`config.mk`:
```
export PLATFORM = ihp-sg13g2
export DESIGN_NAME = frame_pingpong_ctrl
export DESIGN_NICKNAME = d
export VERILOG_FILES = /design/src/rtl/frame_pingpong_ctrl.sv
export SDC_FILE = /design/constraint.sdc
export NUM_CORES = 1
export LEC_CHECK = 0
export ABC_AREA = 1
export BUFFER_PORTS_ARGS = -buffer_cell sg13g2_buf_2
export CAP_MARGIN = 30
export CORE_AREA = 18 18 100 103
export DETAILED_ROUTE_END_ITERATION = 10
export DIE_AREA = 0 0 118 121
export PLACE_DENSITY = 0.95
export SLEW_MARGIN = 20
export SYNTH_ARGS = -nofsm -noshare
export SYNTH_HDL_FRONTEND = slang
export SYNTH_SLANG_ARGS = --single-unit
```
`constraint.sdc`:
```
create_clock -name clk -period 1.9 [get_ports clk]
set_input_delay 0.475 -clock clk [delete_from_list [all_inputs] [get_ports clk]]
set_output_delay 0.475 -clock clk [all_outputs]
set_load 0.1 [all_outputs]
```
`src/rtl/frame_pingpong_ctrl.sv`:
```
// Ping-pong frame steering between the camera write port and a two-bank frame buffer.
// Optional macro PP_DROP_CNT_EN enables the saturating dropped-frame counter.
module frame_pingpong_ctrl #(
    parameter int FRAME_PIXELS = 76800,
    parameter int ADDR_W       = 17,
    parameter int DATA_W       = 16
) (
    input  logic              clk,
    input  logic              reset,
    input  logic              vsync,
    input  logic              we,
    input  logic [ADDR_W-1:0] wAddr,
    input  logic [DATA_W-1:0] wData,
    input  logic              rd_frame_start,
    output logic              mem_we,
    output logic [ADDR_W:0]   mem_wAddr,
    output logic [DATA_W-1:0] mem_wData,
    output logic              rd_bank,
    output logic              frame_pending,
    output logic [7:0]        drop_cnt
);

    typedef enum logic [1:0] {
        S_IDLE    = 2'd0,
        S_CAPTURE = 2'd1,
        S_DONE    = 2'd2,
        S_SKIP    = 2'd3
    } state_t;

    localparam logic [ADDR_W-1:0] LAST_ADDR = ADDR_W'(FRAME_PIXELS - 1);

    state_t              state_q, state_d;
    logic                vs_meta_q, vs_sync_q, vs_prev_q;
    logic                wr_bank_q, wr_bank_d;
    logic                rd_bank_q, rd_bank_d;
    logic                pending_q, pending_d;
    logic                mem_we_q;
    logic [ADDR_W:0]     mem_wAddr_q;
    logic [DATA_W-1:0]   mem_wData_q;

    logic fs_s;
    logic fwd_s;
    logic pend_eff_s;
    logic drop_inc_s;

    assign fs_s       = vs_prev_q & ~vs_sync_q;
    assign fwd_s      = (state_q == S_CAPTURE) && we && (wAddr <= LAST_ADDR);
    // A handover in the same cycle as fs frees the pending slot first
    assign pend_eff_s = pending_q & ~rd_frame_start;

    // Next-state, bank steering and handover decisions
    always_comb begin
        state_d    = state_q;
        wr_bank_d  = wr_bank_q;
        rd_bank_d  = rd_bank_q;
        pending_d  = pending_q;
        drop_inc_s = 1'b0;

        if (rd_frame_start && pending_q) begin
            rd_bank_d = wr_bank_q;
            pending_d = 1'b0;
        end else begin
            rd_bank_d = rd_bank_q;
        end

        case (state_q)
            S_IDLE: begin
                if (fs_s) begin
                    state_d = S_CAPTURE;
                end else begin
                    state_d = S_IDLE;
                end
            end
            S_CAPTURE: begin
                // Completion beats a coincident fs; a bare fs restarts on the same bank
                if (fwd_s && (wAddr == LAST_ADDR)) begin
                    pending_d = 1'b1;
                    state_d   = S_DONE;
                end else begin
                    state_d = S_CAPTURE;
                end
            end
            S_DONE, S_SKIP: begin
                if (fs_s) begin
                    if (!pend_eff_s) begin
                        wr_bank_d = ~wr_bank_q;
                        state_d   = S_CAPTURE;
                    end else begin
                        drop_inc_s = 1'b1;
                        state_d    = S_SKIP;
                    end
                end else begin
                    state_d = state_q;
                end
            end
            default: begin
                state_d = S_IDLE;
            end
        endcase
    end

    // State, synchroniser and registered write-port outputs
    always_ff @(posedge clk) begin
        if (reset) begin
            state_q     <= S_IDLE;
            vs_meta_q   <= 1'b0;
            vs_sync_q   <= 1'b0;
            vs_prev_q   <= 1'b0;
            wr_bank_q   <= 1'b1;
            rd_bank_q   <= 1'b0;
            pending_q   <= 1'b0;
            mem_we_q    <= 1'b0;
            mem_wAddr_q <= '0;
            mem_wData_q <= '0;
        end else begin
            state_q   <= state_d;
            vs_meta_q <= vsync;
            vs_sync_q <= vs_meta_q;
            vs_prev_q <= vs_sync_q;
            wr_bank_q <= wr_bank_d;
            rd_bank_q <= rd_bank_d;
            pending_q <= pending_d;
            mem_we_q  <= fwd_s;
            if (we) begin
                mem_wAddr_q <= {wr_bank_q, wAddr};
                mem_wData_q <= wData;
            end
        end
    end

`ifdef PP_DROP_CNT_EN
    logic [7:0] drop_q;

    // Saturating count of camera frames discarded while the display lagged
    always_ff @(posedge clk) begin
        if (reset) begin
            drop_q <= 8'd0;
        end else if (drop_inc_s && (drop_q != 8'hFF)) begin
            drop_q <= drop_q + 8'd1;
        end
    end

    assign drop_cnt = drop_q;
`else
    logic unused_drop_s;
    assign unused_drop_s = drop_inc_s;
    assign drop_cnt      = 8'd0;
`endif

    assign mem_we        = mem_we_q;
    assign mem_wAddr     = mem_wAddr_q;
    assign mem_wData     = mem_wData_q;
    assign rd_bank       = rd_bank_q;
    assign frame_pending = pending_q;

endmodule

```
==> reports/results.ini, run 1 <==
[status]
outcome=finished clean

[setup_path]
arrival_ns=0.67
path_cells=buf_2
start_kind=flip-flop
r2r_end=state_q[1]
critical_path.top_delay_family=buffers and inverters
crit_required_ns=1.42
path_class=reg -> out
cp_num_buf_inv=1
setup.worst_path.end_class=primary output
cp_max_fo=2
r2r_start=state_q[1]
rr_worst_depth=5
slowest_stage=buf_2
worst_path_largest_cell_delay_ns=0.23
rrSetupSlack_ns=1.10

[die]
dieWidth_um=118
taps=0
die_h_um=121
fp.coreArea_sq_um=6790
rows=22
die-area_sq_um=14300
ios=83
initial_utilization_pct=51.2

[global_route]
grt.total_usage_pct=7.55
grt_antenna_before_repair=0
grt_overflow=0
grt_max_degree=9
grt_pass1_wl_um=11400
grt_pass1_vias=1733

[sta]
fin_ws_ns=0.755
holdWs_ns=0.262
post-route-period-util_pct=60.3
setup_viol=0
slew_violations=0
setup_tns_ns=0
fin_skew_ns=0.00464
relSlewSlack_pct=91.0
max_freq_mhz=873
rsz0062_at_grt=no
layout_min_cycle_time_ns=1.15
worst_slew_pin_slew_ns=0.226
drv_fanout=0
finalHoldViolCount=0

[yosys]
synth_commonest_cells=43 x dfrbpq_1, 38 x a21oi_1, 38 x inv_1
ys_ff_latch=43
syn_area_sq_um=3470
synth_area_leaders=dfrbpq_1 61%, a21oi_1 9.9%, o21ai_1 9.7%
synth_comb_area_leader=compound AO/OA/AOI/OAI gates
synth-seq-area-share_pct=60.7
synth.distinct_cells=23
yosysWarnings=1
syn-instance-count=210
yosys.area_share.simple_pct=7.16
synth.largest_area_cell=dfrbpq_1
synth_top_area_share_pct=60.7
syn_avg_cell_area_sq_um=16.5
synth_top_flop_cell=dfrbpq_1
synthMuxAreaShare_pct=0
synth-compound-area-share_pct=20.4
yosys.cell_count.top_type=dfrbpq_1
synth_xor_area_share_pct=0

[final_layout]
antennaDiodeCount=0
final_cell_area_sq_um=4600
drive_gt1_share_pct=26.2
final_util_pct=67.8
syn_to_final_growth_pct=32.5
nNetsFinal=379

[detailed_routing]
wl_per_cell_um=21.5
drc=0
wirelength_um=7400
postRouteAntennaNets=0
drt_iter0_drc=84
wl_metal4_um=107
wl_metal3_um=2950
avgViaCountPerCell=4.89
top_layer=Metal4
drt_pass1_iterations=4
num_vias=1683
metal2_length_um=4350

[power_and_ir_drop]
peakVddDrop_v=0.00219
power.density_nw_per_um2=437
p_leak_nw=158

[hold_path]
worstHoldPathCells=1
holdPathEnd=vs_sync_q
hold_class=reg -> reg
min-delay-start=vs_meta_q

[clocking]
htree_levels=3
cts-buffers-inserted=9
cts_tree=built
insertion_delay_ns=0.23
clockBufferDepth=2
cts-resized-gates=0
cts.sinks=43
hold_buffers=0
clk_pin_slew_ns=0.05
post-cts-setup-buffers=0
clockRootBuffer=buf_4

[placed_design]
place_area_sq_um=4450
dp_slack_ns=0.538
portBuffers=74
place_congestion=0.548
dpl.hpwl_um=6170

[run]
cap_violations=0

[kinds of logic (layout without fill, tap and decap cells)]
logic type             after synthesis  count (layout)
AOI/OAI and AO/OA                   77              77
buffers and inverters               59             144
DFF                                 43              43
and+or+nand+nor                     29              29
other                                2              51
[where the power goes]
group | internal [W] | switching, W
combinational | 0.0000671 | 0.000270
sequential | 0.00127 | 0.0000174
clock | 0.000182 | 0.000201
total | 0.00152 | 0.000488
[sequential cells by signal (all words and copies together), names as in the netlist]
name	flops
mem_we	1
vs_prev_q	1
mem_wAddr	18
frame_pending	1
wr_bank_q	1
rd_bank	1
vs_sync_q	1
state_q	2
vs_meta_q	1
mem_wData	16
[metrics by stage]
step	total power, W	cells
after floorplan	0.00156	259
after global placement	0.00163	330
after detailed placement	0.00164	330
after CTS	0.00202	344
after global routing	0.00208	344
final	0.00201	344
[cell usage in the layout (no fill, tap or decap), types with 2 or more instances in the layout]
cell / instances
buf_2: 75
nand2_1: 11
tiehi: 43
o21ai_1: 37
nor2_1: 5
tielo: 8
nor3_1: 3
a21oi_2: 2
inv_1: 43
nor2b_1: 2
buf_1: 16
buf_4: 9
dfrbpq_1: 43
a21oi_1: 38
nand3_1: 2
[worst max path at each step]
| stage | startpoint | end | cells after the start | slack (ns) |
|---|---|---|---|---|
| 3_5_place_dp | we | mem_wAddr[3] | 6 | 0.54 |
| 3_3_place_gp | we | mem_wAddr[3] | 6 | 0.64 |
| 2_1_floorplan | we | frame_pending | 6 | 0.89 |
| 5_1_grt | frame_pending | frame_pending | 1 | 0.70 |
| 4_1_cts | frame_pending | frame_pending | 1 | 0.74 |
| 6_report | mem_wData[12] | mem_wData[12] | 1 | 0.75 |
[per-layer routing]
| metal | vias up | global-route usage (%) |
|---|---|---|
| Metal1 | 916 | - |
| Metal2 | 737 | 21.6 |
| Metal3 | 30 | 10.3 |
| Metal4 | 0 | 0 |
| Metal5 | - | 0 |
[area by class of cell]
class	count	area (sq um)
clock buffer	9	131
clock inverter	5	27.2
fill	353	2180
inverter	39	214
multi-input combinational	106	958
sequential	43	2110
tie	51	370
timing repair buffer	91	797
(Power assumes the default switching activity.)
==> run 2: changes to the inputs <==
- CORE_AREA: 18 18 100 103 -> 18 18 108 111
- DIE_AREA: 0 0 118 121 -> 0 0 126 129
- PLACE_DENSITY: 0.95 -> 0.86
- clock period: 1.9 -> 1.03 ns (I/O delays scaled with it)
==> reports/results.ini, run 2 (same netlist as run 1, synthesis figures left out) <==
[status]
outcome=finished clean

[global_route]
grt_pass1_wl_um=10700
grt.total_usage_pct=6.20
grt_pass1_vias=1704
grt_antenna_before_repair=0
grt_overflow=0
grt_max_degree=9

[detailed_routing]
postRouteAntennaNets=0
wirelength_um=7120
wl_per_cell_um=20.3
top_layer=Metal4
avgViaCountPerCell=4.58
wl_metal4_um=36
drt_iter0_drc=77
wl_metal3_um=3040
drt_pass1_iterations=4
metal2_length_um=4040
num_vias=1602
drc=0

[placed_design]
portBuffers=74
dp_slack_ns=-0.0574
place_congestion=0.530
place_area_sq_um=4500
dpl.hpwl_um=5960

[clocking]
clockRootBuffer=buf_4
hold_buffers=0
cts-resized-gates=0
cts_tree=built
cts-buffers-inserted=9
htree_levels=3
clockBufferDepth=2
cts.sinks=43
insertion_delay_ns=0.23
post-cts-setup-buffers=0
clk_pin_slew_ns=0.05

[sta]
layout_min_cycle_time_ns=0.932
fin_ws_ns=0.0984
fin_skew_ns=0.00487
setup_viol=0
drv_fanout=0
relSlewSlack_pct=91.1
post-route-period-util_pct=90.4
worst_slew_pin_slew_ns=0.223
rsz0062_at_grt=no
max_freq_mhz=1070
finalHoldViolCount=0
slew_violations=0

[hold_path]
holdPathEnd=vs_meta_q
worstHoldPathCells=2
hold_class=in -> reg
min-delay-start=vsync

[setup_path]
setup.worst_path.end_class=primary output
path_class=reg -> out
critical_path.top_delay_family=buffers and inverters
crit_required_ns=0.77
r2r_end=state_q[1]
worstSetupStartpoint=frame_pending
cp_max_fo=4
slowest_stage=buf_2
rr_worst_depth=5
start_kind=flip-flop
cp_num_buf_inv=1
arrival_ns=0.67
path_cells=buf_2
r2r_start=state_q[1]
path_depth=1
worst_path_largest_cell_delay_ns=0.23
rrSetupSlack_ns=0.24

[run]
cap_violations=0

[final_layout]
drive_gt1_share_pct=25.7
final_cell_area_sq_um=4660
final_cell_mix=74 x buf_2, 43 x inv_1, 43 x dfrbpq_1, 43 x tiehi, 38 x a21oi_1
register_area_sq_um=2110
syn_to_final_growth_pct=34.2
largest_register_ffs=18
layout_commonest_cell=buf_2
multi_input_area_sq_um=958
nFillCells=467
nNetsFinal=385
antennaDiodeCount=0

[die]
initial_utilization_pct=42.6
rows=24
ios=83
fp.coreArea_sq_um=8140
taps=0
die_h_um=129
die-area_sq_um=16300
dieWidth_um=126

[power_and_ir_drop]
peakVddDrop_v=0.00750
power.density_nw_per_um2=795
p_leak_nw=237
p_total_w=0.00371

-- run 2: cell count changes in the layout (fill, tap and decap cells not counted), sizes merged --
cell / previous run / this run
buf: 100 / 106
-- run 2: final cells by class --
cell class / instances / area share [%]
tie cells: 51 / 7.94
flip-flops and latches: 43 / 45.2
clock buffers: 9 / 2.80
inverters: 39 / 4.59
repair buffers: 97 / 18.3
clock inverters: 5 / 0.584
multi-input cells: 106 / 20.6
-- run 2: per-layer routing --
metal   vias up  GRT usage, %
Metal3        8          9.51
Metal5        -             0
Metal4        0             0
Metal2      671          16.2
Metal1      923             -
-- run 2: where the power goes --
group,internal (W),switching (W),total (W)
clock,0.000335,0.000372,0.000707
sequential,0.00235,0.0000288,0.00238
combinational,0.000130,0.000495,0.000625
total,0.00281,0.000895,0.00371
-- run 2: how the worst max path moves through the flow --
stage | to | slack (ns)
after floorplan | wr_bank_q | 0.08
after global placement | frame_pending | 0.1
after detailed placement | mem_wAddr[15] | -0.06
after CTS | frame_pending | 0.08
after global routing | frame_pending | 0.04
final | frame_pending | 0.1
-- run 2: stage by stage --
step           hold slack (ns)  cells  setup TNS (ns)  util [%]
2_1_floorplan            0.246    259               0         -
3_3_place_gp             0.248    334               0      55.1
3_5_place_dp             0.260    336          -0.209      55.3
4_1_cts                  0.172    350               0      57.2
5_1_grt                  0.164    350               0      57.2
6_report                 0.185    350               0      57.2
==> run 3: changes to the inputs <==
- ABC_AREA: 1 -> not set
- PLACE_DENSITY: 0.86 -> 0.85
==> reports/results.ini, run 3 <==
[detailed_routing]
wirelength_um=7240
metal2_length_um=4170
drt_pass1_iterations=4
avgViaCountPerCell=4.72
wl_metal4_um=55
drc=0
num_vias=1576
drt_iter0_drc=74
postRouteAntennaNets=0
wl_metal3_um=3010
wl_per_cell_um=21.7

[yosys]
yosys.cell_count.top_type=nand2_1
synth_top_area_share_pct=61.3
synth.largest_area_cell=dfrbpq_1
synth_top_flop_cell=dfrbpq_1
syn_avg_cell_area_sq_um=17.0
synth_commonest_cells=73 x nand2_1, 43 x dfrbpq_1, 37 x a21oi_1
synth-seq-area-share_pct=61.3
yosysWarnings=1
syn_area_sq_um=3440
syn-instance-count=202
synth_area_leaders=dfrbpq_1 61%, nand2_1 15%, a21oi_1 9.8%
synth.distinct_cells=22
ys_ff_latch=43

[power_and_ir_drop]
power.share.clock_pct=19.6
power.share.sequential_pct=65.6
p_sw_w=0.000807
p_int_w=0.00278
combPwrFrac_pct=14.8
peakVddDrop_v=0.0150
power.density_nw_per_um2=784
p_leak_nw=238
p_sw_share_pct=22.5
p_total_w=0.00359

[run]
cap_violations=0

[setup_path]
worstSetupStartpoint=frame_pending
path_class=reg -> out
worst_path_largest_cell_delay_ns=0.23
rrSetupSlack_ns=0.25
rr_worst_depth=4
path_cells=buf_2
start_kind=flip-flop
r2r_start=state_q[1]
arrival_ns=0.66
r2r_end=frame_pending
path_depth=1
endpoint=frame_pending
setup.worst_path.end_class=primary output
cp_max_fo=4
crit_required_ns=0.77
slowest_stage=buf_2
cp_num_buf_inv=1
critical_path.top_delay_family=buffers and inverters

[global_route]
grt_overflow=0
grt_pass1_wl_um=10800
grt_max_degree=9
grt.total_usage_pct=6.20
grt_pass1_vias=1602
grt_antenna_before_repair=0

[final_layout]
antennaDiodeCount=0
largest_register_ffs=18
nFillCells=483
drive_gt1_share_pct=27.2
nNetsFinal=369
layout_commonest_cell=buf_2
final_util_pct=56.2
syn_to_final_growth_pct=33.0
final_cell_mix=75 x buf_2, 73 x nand2_1, 43 x dfrbpq_1, 43 x tiehi, 37 x a21oi_1

[die]
rows=24
die-area_sq_um=16300
taps=0
die_h_um=129
ios=83
initial_utilization_pct=42.2
dieWidth_um=126
fp.coreArea_sq_um=8140

[clocking]
cts-resized-gates=0
cts-buffers-inserted=9
insertion_delay_ns=0.23
htree_levels=3
post-cts-setup-buffers=0
cts.sinks=43
clockRootBuffer=buf_4
clk_pin_slew_ns=0.04
cts_tree=built
hold_buffers=0
clockBufferDepth=2

[sta]
max_freq_mhz=1080
fin_ws_ns=0.108
setup_viol=0
worst_slew_pin_slew_ns=0.224
relSlewSlack_pct=91.1
fin_skew_ns=0.00365
setup_tns_ns=0
finalHoldViolCount=0
layout_min_cycle_time_ns=0.922
drv_fanout=0
post-route-period-util_pct=89.5
slew_violations=0
rsz0062_at_grt=no

[status]
outcome=finished clean

[placed_design]
portBuffers=74
dp_slack_ns=0.0108
place_congestion=0.553
dpl.hpwl_um=5970

[hold_path]
hold_class=in -> reg

==> run 3: changes by cell type in the layout (fill, tap and decap cells not counted), moves of 3 or more <==
cell / delta
o21ai_1: -35
nor3_1: -3
nand2_1: +62
nor2_1: -4
nand4_1: +3
inv_1: -36
buf_1: -9
nand2b_1: +3
==> run 3: metrics by stage <==
step / hold WS (ns) / std cells / cell area, sq um
global route: 0.160 / 334 / 4570
CTS: 0.171 / 334 / 4570
detailed placement: 0.256 / 320 / 4420
finish: 0.181 / 334 / 4570
floorplan: 0.246 / 251 / 3790
global placement: 0.255 / 320 / 4420
==> run 3: power groups by stage <==
stage / clock (W) / sequential (W) / combinational (W)
finish: 0.000702 / 0.00235 / 0.000533
global route: 0.000789 / 0.00236 / 0.000564
CTS: 0.000725 / 0.00235 / 0.000532
detailed placement: 0 / 0.00238 / 0.000531
global placement: 0 / 0.00238 / 0.000526
floorplan: 0 / 0.00261 / 0.000166
==> run 3: cell families (layout without fill, tap and decap cells) <==
| group | count (synthesis) | after routing | share of synthesized area (%) |
|---|---|---|---|
| flip-flops | 43 | 43 | 61.3 |
| buffers and inverters | 23 | 106 | 5.38 |
| XOR/XNOR | 1 | 1 | 0.422 |
| AND/OR/NAND/NOR | 92 | 92 | 21.4 |
| other | 2 | 51 | 0.422 |
| AO/OA/AOI/OAI | 41 | 41 | 11.1 |
==> run 3: per-layer routing <==
layer / share of wire (%) / vias up / global-route usage (%)
Metal5: 0 / - / 0
Metal4: 0.76 / 0 / 0
Metal3: 42 / 13 / 9.58
Metal2: 58 / 667 / 16.1
Metal1: - / 896 / -
==> run 3: area by class of cell <==
type | instances | area [sq um] | area share [%]
tie | 51 | 370 | 8.09
clock buffer | 9 | 131 | 2.86
inverter | 3 | 18.1 | 0.397
timing repair buffer | 89 | 789 | 17.3
multi-input combinational | 134 | 1130 | 24.8
clock inverter | 5 | 27.2 | 0.595
sequential | 43 | 2110 | 46.1
==> run 3: worst min-delay path by stage <==
stage | slack (ns) | cells after the start | to | start
after detailed placement | 0.26 | 1 | vs_sync_q | vs_meta_q
after floorplan | 0.25 | 1 | vs_sync_q | vs_meta_q
final | 0.18 | 2 | vs_meta_q | vsync
after global placement | 0.26 | 1 | vs_sync_q | vs_meta_q
after CTS | 0.17 | 2 | vs_meta_q | vsync
after global routing | 0.16 | 2 | vs_meta_q | vsync
==> run 3: worst register-to-register path: stages, from the launching register on <==
cell and delay [ns]:
dfrbpq_1 0.20, nand2b_1 0.12, nor4_2 0.17, nand2_2 0.11, a21oi_2 0.07
